File: src/rtl/pipe_skid_reg.sv
// pipe_skid_reg: valid/ready pipeline register with 1-entry skid buffer, sync flush, async active-low reset, optional stall counter (PIPE_SKID_REG_STALL_CNT_EN); ports clk reset in_valid/in_ready/in_data -> out_valid/out_ready/out_data, flush, stall_cnt
module pipe_skid_reg #(
  parameter int WIDTH = 64,
  parameter logic [WIDTH-1:0] RESET_VAL = '0
) (
  input  logic             clk,
  input  logic             reset,
  input  logic             in_valid,
  output logic             in_ready,
  input  logic [WIDTH-1:0] in_data,
  output logic             out_valid,
  input  logic             out_ready,
  output logic [WIDTH-1:0] out_data,
  input  logic             flush,
  output logic [31:0]      stall_cnt
);
  logic main_v, skid_v, acc, adv;
  logic [WIDTH-1:0] main_d, skid_d;
  assign in_ready  = ~skid_v;
  assign out_valid = main_v;
  assign out_data  = main_d;
  assign acc = in_valid & ~skid_v;
  assign adv = out_ready | ~main_v;
  always_ff @(posedge clk or negedge reset)
    if (!reset) begin
      main_v <= 1'b0;
      skid_v <= 1'b0;
      main_d <= RESET_VAL;
      skid_d <= RESET_VAL;
    end else if (flush) begin
      main_v <= 1'b0;
      skid_v <= 1'b0;
    end else if (adv) begin
      main_v <= skid_v | acc;
      skid_v <= 1'b0;
      if (skid_v) main_d <= skid_d;
      else if (acc) main_d <= in_data;
    end else if (acc) begin
      skid_d <= in_data;
      skid_v <= 1'b1;
    end
`ifdef PIPE_SKID_REG_STALL_CNT_EN
  logic [31:0] cnt;
  always_ff @(posedge clk or negedge reset)
    if (!reset) cnt <= '0;
    else if (main_v & ~out_ready & ~&cnt) cnt <= cnt + 32'd1;
  assign stall_cnt = cnt;
`else
  assign stall_cnt = 32'h0;
`endif
endmodule

File: config.mk
export PLATFORM = asap7
export DESIGN_NAME = pipe_skid_reg
export DESIGN_NICKNAME = d
export VERILOG_FILES = /design/src/rtl/pipe_skid_reg.sv
export SDC_FILE = /design/constraint.sdc
export NUM_CORES = 1
export LEC_CHECK = 0
export ABC_AREA = 0
export BUFFER_PORTS_ARGS = -buffer_cell BUFx2_ASAP7_75t_R
export CAP_MARGIN = 20
export CORE_MARGIN = 0.5
export CORE_UTILIZATION = 25
export CORNER = TC
export CTS_CLUSTER_DIAMETER = 50
export DETAILED_ROUTE_END_ITERATION = 7
export GPL_TIMING_DRIVEN = 1
export HOLD_SLACK_MARGIN = 3.0
export PLACE_DENSITY_LB_ADDON = 0.1
export SLEW_MARGIN = 20
export SYNTH_ARGS = -nofsm -noshare
export SYNTH_HDL_FRONTEND = slang
export SYNTH_SLANG_ARGS = --single-unit
File: constraint.sdc
# times in ps, capacitances in fF
create_clock -name clk -period 280 [get_ports clk]
set_input_delay 42 -clock clk [delete_from_list [all_inputs] [get_ports clk]]
set_output_delay 42 -clock clk [all_outputs]
set_load 5 [all_outputs]
==> flow_summary_export.csv, run 1 <==
group,metric,value,unit
cells_and_area,utilization,34.8,%
global_routing,grt_overflow,0,
sta,tightestPinTransition,153,ps
floorplan,rows,70,
synth,synth_flop_cell,"DFFASRHQNx1",
setup_path,crit_fanout,11,
global_routing,grtUsagem2,15.9,%
cells_and_area,fin_area,125,um^2
setup_path,start_kind,"register",
global_routing,grt_pass1_wl,3450,um
sta,slew_viol_final,0,
placement,placed_area,108,um^2
clocking,clk_latency,85,ps
floorplan,die_width,20.1,um
sta,finalSetupViolCount,0,
placement,io_buffer_count,134,
routing,drt-initial-drc-count,133,
global_routing,grt_max_degree,45,
floorplan,core_area,359,um^2
sta,slew_headroom,52.1,%
routing,wl_per_cell,1.91,um
routing,remaining_drc_errors,0,
sta,fin_skew,5.24,ps
synth,postSynthAreaPerCell,0.151,um^2
floorplan,die_y,20.1,um
clocking,cts_buffer_depth,2,
routing,m4_length,130,um
routing,firstDrtPassIters,4,
sta,rsz0062_at_grt,"yes",
clocking,clk_pin_slew_worst_paths,15,ps
routing,num_vias,6834,
synth,syn-instance-count,602,
clocking,cts_root_buf,"BUFx4",
routing,ant_nets,0,
cells_and_area,nNetsFinal,1072,
sta,hold_viol,0,
floorplan,die_area,403,um^2
setup_path,cp.required,344,ps
synth,async_flop_share,100,%
routing,drt-m2-wl,955,um
hold_path,min-delay-start,"flush",
synth,synth_seq_cells,130,
cells_and_area,drive_gt1_share,39.0,%
placement,gp_congestion,0.524,
routing,vias_per_cell,5.91,
setup_path,crit_start,"skid_v",
setup_path,critPathKind,"register to register",
placement,dp.cells,982,
sta,fmax,3700,MHz
clocking,htree_levels,4,
cells_and_area,antenna_cells,0,
sta,post-route-period-util,96.5,%
synth,yosysUniqueCellTypes,18,
global_routing,grt_pass1_vias,6623,
sta,fin_crit,270,ps
hold_path,hp-class,"primary input to register",
setup_path,r2r_start,"skid_v",
run,drv_cap,0,
cells_and_area,fillers,1867,
synth,yosysSeqAreaShare,54.2,%
power,power_density,14200,nW/um^2
floorplan,pin_count,167,
power,leakagePower,86.8,nW
global_routing,grt_busiest_layer,"M2",
clocking,cts_inserted_buffers,17,
clocking,cts_tree,"done",
routing,routed_wl,2210,um
global_routing,grt_use_m4,2.40,%
cells_and_area,synthToLayoutAreaGrowth,37.6,%
power,ir_worst_vdd,0.00318,V
synth,netlist_area,91.0,um^2
run_status,status,"finished, final reports clean",
global_routing,grt_util_m3,13.2,%
setup_path,cp_data_arrival_time,334,ps
sta,whs,8.08,ps
setup_path,endpoint_kind,"register",
clocking,clock-sinks,130,
power,fin_total_pwr,0.00178,W
placement,place_hpwl,1340,um
global_routing,grt_util_all_layers,6.79,%
routing,wl_m3,1050,um
floorplan,start_util,25.3,%
synth,yosysWarningCount,1,
cells_and_area,final_cells,1156,
## power breakdown
group	internal (W)	switching [W]	total, W
clock network	0.000352	0.000228	0.000580
logic	0.000210	0.000254	0.000464
registers	0.000652	0.0000883	0.000740
## state kept, by name, summed over array words and instances (netlist names)
| register | cells |
|---|---|
| out_data | 64 |
| out_valid | 1 |
| skid_d | 64 |
| skid_v | 1 |
## Yosys cell counts (7+ instances only)
library cell / instances / area (um^2)
BUFx6f: 7 / 1.02
BUFx2: 56 / 4.08
AO21x1: 65 / 5.69
OA211x2: 65 / 7.58
BUFx3: 10 / 0.875
NAND2x1: 64 / 5.60
DFFASRHQNx1: 130 / 49.3
NOR2x1: 65 / 5.69
AOI21x1: 64 / 7.46
INVx1: 68 / 2.97
## cell usage in the layout (no fill, tap or decap)
cell type | synthesis | layout
AND2x2 | 1 | 1
AND4x2 | 0 | 1
AO21x1 | 65 | 65
AOI211x1 | 1 | 1
AOI21x1 | 64 | 64
BUFx10 | 0 | 22
BUFx12f | 0 | 1
BUFx16f | 0 | 2
BUFx2 | 56 | 268
BUFx24 | 0 | 1
BUFx3 | 10 | 11
BUFx4 | 0 | 2
BUFx4f | 1 | 2
BUFx5 | 0 | 1
BUFx6f | 7 | 10
BUFx8 | 0 | 2
DFFASRHQNx1 | 130 | 130
INVx1 | 68 | 68
INVx3 | 0 | 4
INVx4 | 0 | 1
INVx5 | 0 | 1
NAND2x1 | 64 | 64
NOR2x1 | 65 | 65
OA211x2 | 65 | 65
OR2x4 | 0 | 1
OR3x1 | 1 | 1
TIEHIx1 | 1 | 130
TIELOx1 | 1 | 32
## critical path, stage by stage (launching register included)
cell and delay [ps]:
DFFASRHQNx1 72, BUFx3 27, BUFx3 19, AOI211x1 19, BUFx6f 26, BUFx4f 26, OA211x2 42, AOI21x1 14
## stage by stage
step | setup TNS, ps | worst slack [ps]
detailed placement | 0 | 24.5
global route | -0.0820 | -0.0820
floorplan | 0 | 12.0
global placement | 0 | 27.6
finish | 0 | 9.93
CTS | 0 | 1.31
## layer usage
layer	up-vias	share of wire, %
M7	-	0
M6	0	0
M5	0	3.1
M4	101	5.9
M3	299	48
M2	3857	43
M1	2577	-
## cell families (layout without fill, tap and decap cells)
logic type	Yosys count	count (layout)	synth area share (%)
buf+inv	142	396	9.97
compound gates	195	195	23.0
flops	130	130	54.2
simple gates	133	133	12.8
other cells	2	162	0.0961
## final timing paths
kind / to / slack (ps) / cells past startpoint
max: out_data[13] / 10 / 7
min: out_valid / 8 / 4
max reg2reg: out_data[13] / 10 / 7
min reg2reg: out_data[28] / 57 / 1
max in group asynchronous: skid_d[15] / 189 / 4
min in group asynchronous: out_data[20] / 14 / 4
## layout make-up
class	instances	area, um^2	share of cell area [%]
Tie cell	162	7.09	5.66
Clock inverter	6	0.481	0.384
Multi-Input combinational cell	328	32.6	26.0
Tap cell	140	4.08	3.26
Sequential cell	130	49.3	39.4
Clock buffer	26	4.75	3.80
Timing Repair Buffer	296	23.9	19.1
Inverter	68	2.97	2.38
## what timing repair did
item,in CTS,in global routing
setup buffers,4,1
gates cloned,2,2
hold buffers,133,0
endpoints found under the hold margin,163,0
resized for setup,9,13
setup endpoints to repair,1,64
(Power assumes the default switching activity.)
==> run 2, diff against run 1 <==
CORE_MARGIN = unset   (was 0.5)
==> flow_summary_export.csv, run 2 (same netlist as run 1, synthesis figures left out) <==
group,metric,value,unit
sta,hold_viol,0,
floorplan,die_area,444,um^2
routing,drt-m2-wl,1020,um
routing,wl_m3,1020,um
cells_and_area,final_cells,1151,
global_routing,grt_util_all_layers,6.41,%
cells_and_area,antenna_cells,0,
cells_and_area,drive_gt1_share,38.6,%
routing,ant_nets,0,
routing,drt-initial-drc-count,129,
setup_path,endpoint_kind,"register",
routing,num_vias,6785,
routing,routed_wl,2280,um
clocking,cts_inserted_buffers,17,
routing,wl_per_cell,1.98,um
sta,slew_viol_final,0,
power,leakagePower,83.1,nW
cells_and_area,utilization,34.4,%
setup_path,cp.required,342,ps
power,ir_worst_vdd,0.00386,V
sta,fin_skew,5.72,ps
hold_path,hp-class,"primary input to register",
routing,remaining_drc_errors,0,
global_routing,grt_max_degree,40,
floorplan,rows,70,
sta,slew_headroom,45.2,%
clocking,cts_root_buf,"BUFx4",
placement,dp.cells,981,
clocking,clk_pin_slew_worst_paths,15,ps
cells_and_area,synthToLayoutAreaGrowth,35.9,%
floorplan,die_y,21.1,um
sta,rsz0062_at_grt,"no",
cells_and_area,fin_area,124,um^2
floorplan,core_area,359,um^2
cells_and_area,layout_common_cells,"BUFx2, DFFASRHQNx1, TIEHIx1",
sta,fin_crit,265,ps
clocking,clk_latency,85,ps
sta,post-route-period-util,94.8,%
routing,vias_per_cell,5.89,
sta,fmax,3770,MHz
routing,firstDrtPassIters,3,
power,fin_total_pwr,0.00177,W
clocking,htree_levels,4,
cells_and_area,fillers,1884,
clocking,cts_tree,"done",
clocking,cts_buffer_depth,2,
sta,setup_tns,0,ps
global_routing,grt_pass1_wl,3520,um
setup_path,critPathKind,"register to register",
global_routing,grt_pass1_vias,6632,
placement,placed_area,108,um^2
floorplan,pin_count,167,
floorplan,start_util,25.3,%
placement,place_hpwl,1460,um
floorplan,die_width,21.1,um
cells_and_area,nNetsFinal,1067,
setup_path,crit_fanout,29,
setup_path,start_kind,"register",
setup_path,cp_data_arrival_time,328,ps
power,power_density,14400,nW/um^2
cells_and_area,final_common_cell,"BUFx2",
placement,gp_congestion,0.518,
global_routing,grt_overflow,0,
run_status,status,"finished, final reports clean",
placement,io_buffer_count,134,
run,drv_cap,0,
sta,tightestPinTransition,176,ps
routing,m4_length,155,um
clocking,clock-sinks,130,
sta,finalSetupViolCount,0,
-- run 2: power breakdown --
part	total [W]	internal, W	switching (W)	leakage (nW)
logic	0.000459	0.000205	0.000255	52.0
clock network	0.000575	0.000346	0.000229	7.37
registers	0.000741	0.000652	0.0000891	23.7
-- run 2: metrics by stage --
step	setup WS, ps	hold slack [ps]
after floorplan	12.0	20.8
after global placement	26.9	58.0
after detailed placement	26.7	57.9
after CTS	9.07	4.66
after global routing	2.58	3.54
final	14.6	8.03
-- run 2: per-layer routing --
metal	part of all wire (%)	vias up	GRT usage [%]
M3	45	317	11.8
M7	0	-	0
M4	6.8	99	2.42
M6	0	0	0
M2	44	3802	15.4
M5	4.0	0	1.92
M1	-	2567	-
-- run 2: final timing paths --
kind,startpoint,to,slack [ps],cells past startpoint
min in group asynchronous,reset,out_data[21],15,4
hold / removal,flush,out_valid,8,4
setup reg to reg,skid_v,out_data[62],15,5
max in group asynchronous,reset,skid_d[55],178,4
setup / recovery,skid_v,out_data[62],15,5
hold reg to reg,out_data[18],out_data[18],57,1
-- run 2: area by class of cell --
| type | instances | area, um^2 | share of cell area, % |
|---|---|---|---|
| clock buffer | 25 | 4.65 | 3.76 |
| clock inverter | 7 | 0.525 | 0.424 |
| tie | 162 | 7.09 | 5.73 |
| multi-input combinational | 328 | 32.6 | 26.3 |
| sequential | 130 | 49.3 | 39.8 |
| inverter | 68 | 2.97 | 2.40 |
| timing repair buffer | 291 | 22.5 | 18.2 |
| tap | 140 | 4.08 | 3.30 |
-- run 2: worst max-delay path: stages (launching register included) --
cell and delay [ps]:
DFFASRHQNx1 73, BUFx3 31, AOI211x1 24, BUFx3 47, OA211x2 52, AOI21x1 13
-- run 2: what timing repair did --
action                                  CTS  global route
gates resized for setup                   4             0
hold buffers                            133             0
setup buffers                             3             0
endpoints found under the setup margin    1             0
endpoints found under the hold margin   164             0
==> run 3, diff against run 2 <==
CORE_UTILIZATION = 55   (was 25)
SKIP_LAST_GASP = 1   (was unset)
==> flow_summary_export.csv, run 3 (same netlist as run 1, synthesis figures left out) <==
group,metric,value,unit
setup_path,path_depth,2,
routing,wl_m3,991,um
setup_path,worst-path-buf-inv,2,
routing,vias_per_cell,6.40,
setup_path,crit_fanout,27,
clocking,clk_pin_slew_worst_paths,15,ps
global_routing,grt_pass1_wl,3210,um
placement,io_buffer_count,134,
cells_and_area,drive_gt1_share,38.0,%
placement,place_hpwl,1280,um
sta,rsz0062_at_grt,"no",
hold_path,hold_path_depth,4,
placement,placed_area,106,um^2
power,ir_worst_vdd,0.00491,V
setup_path,cp-endpoint,"in_ready",
cells_and_area,layout_common_cells,"BUFx2, DFFASRHQNx1, TIEHIx1",
routing,wl_per_cell,1.80,um
sta,fmax,3760,MHz
setup_path,endpoint_kind,"output port",
clocking,cts_buffer_depth,2,
routing,drt-initial-drc-count,192,
global_routing,grt_max_degree,70,
run,drv_cap,0,
cells_and_area,regArea,49.3,um^2
power,power_density,14400,nW/um^2
routing,num_vias,7012,
setup_path,r2r_end,"out_data[62]",
routing,remaining_drc_errors,0,
placement,gp_congestion,0.551,
floorplan,core_area,162,um^2
sta,slew_headroom,53.7,%
power,leakagePower,80.4,nW
clocking,cts_root_buf,"BUFx4",
setup_path,critPathSlowestCell,"DFFASRHQNx1",
cells_and_area,nNetsFinal,1058,
setup_path,slowest_delay,65,ps
cells_and_area,antenna_cells,0,
sta,post-route-period-util,94.9,%
run_status,status,"finished, final reports clean",
clocking,clk_latency,83,ps
sta,fin_skew,4.52,ps
setup_path,critPathKind,"register to output port",
setup_path,cp.required,238,ps
cells_and_area,fillers,800,
setup_path,rrSetupSlack,20,ps
setup_path,r2r_cells,5,
setup_path,cpLargestDelayFamily,"buffers and inverters",
clocking,clock-sinks,130,
floorplan,die_area,221,um^2
setup_path,r2r_start,"skid_v",
cells_and_area,multi_input_area,32.6,um^2
floorplan,pin_count,167,
global_routing,grt_pass1_vias,6742,
clocking,cts_tree,"done",
setup_path,cp_data_arrival_time,224,ps
routing,routed_wl,1970,um
cells_and_area,final_common_cell,"BUFx2",
power,fin_total_pwr,0.00175,W
setup_path,crit_start,"skid_v",
placement,dpl_worst_slack,29.0,ps
sta,setup_tns,0,ps
sta,slew_viol_final,0,
global_routing,grt_overflow,0,
cells_and_area,synthToLayoutAreaGrowth,33.1,%
routing,top_layer,"M5",
cells_and_area,fin_area,121,um^2
sta,finalSetupViolCount,0,
cells_and_area,final_cells,1096,
clocking,cts_inserted_buffers,17,
sta,hold_viol,0,
routing,firstDrtPassIters,4,
sta,fin_crit,266,ps
floorplan,rows,47,
floorplan,die_y,14.9,um
sta,setup_ws,14.3,ps
floorplan,die_width,14.9,um
placement,dp.cells,930,
setup_path,worstPathCellList,"BUFx6f -> BUFx2",
hold_path,min-delay-start,"flush",
routing,drt-m2-wl,674,um
hold_path,hp-class,"primary input to register",
routing,m4_length,208,um
setup_path,start_kind,"register",
floorplan,start_util,56.0,%
routing,ant_nets,0,
sta,tightestPinTransition,148,ps
clocking,htree_levels,4,
global_routing,grt_util_all_layers,11.1,%
-- run 3: cell types whose count changed in the layout (fill, tap and decap cells not counted), sizes merged --
cell,before,now
INV,75,79
BUF,316,303
-- run 3: power breakdown --
| group | leakage (nW) | internal [W] | switching (W) |
|---|---|---|---|
| Sequential | 23.7 | 0.000652 | 0.0000926 |
| Clock | 7.03 | 0.000312 | 0.000233 |
| Combinational | 49.7 | 0.000203 | 0.000257 |
-- run 3: final cells by class --
class                           count  area share (%)
Multi-Input combinational cell    328            26.9
Clock inverter                     11           0.771
Clock buffer                       21            3.32
Inverter                           68            2.46
Sequential cell                   130            40.7
Tap cell                           94            2.26
Tie cell                          162            5.85
Timing Repair Buffer              282            17.7
-- run 3: through the flow --
stage / utilization (%) / hold slack [ps]
after detailed placement: 65.4 / 56.9
after floorplan: - / 20.8
after global routing: 74.6 / 8.78
final: 74.6 / 13.9
after CTS: 74.5 / 10.8
after global placement: 65.4 / 56.7
-- run 3: worst min path at each step --
stage,end,slack [ps]
final,out_valid,14
after floorplan,out_data[0],21
after detailed placement,out_data[1],57
after global placement,out_data[1],57
after global routing,out_valid,9
after CTS,out_valid,11
-- run 3: layer usage --
metal | track usage (%) | vias up
M6 | 0 | 0
M1 | - | 2549
M7 | 0 | -
M2 | 24.2 | 3799
M3 | 22.3 | 553
M5 | 4.35 | 0
M4 | 3.40 | 111
-- run 3: timing repair --
item | in CTS | in global routing
hold buffers | 133 | 0
resized for setup | 1 | 2
hold endpoints to repair | 159 | 0
setup endpoints to repair | 1 | 1
setup buffers | 1 | 0
-- run 3: worst min-delay path, cell delays in order --
cell	delay, ps
BUFx2	14
BUFx2	20
INVx1	12
AND2x2	22
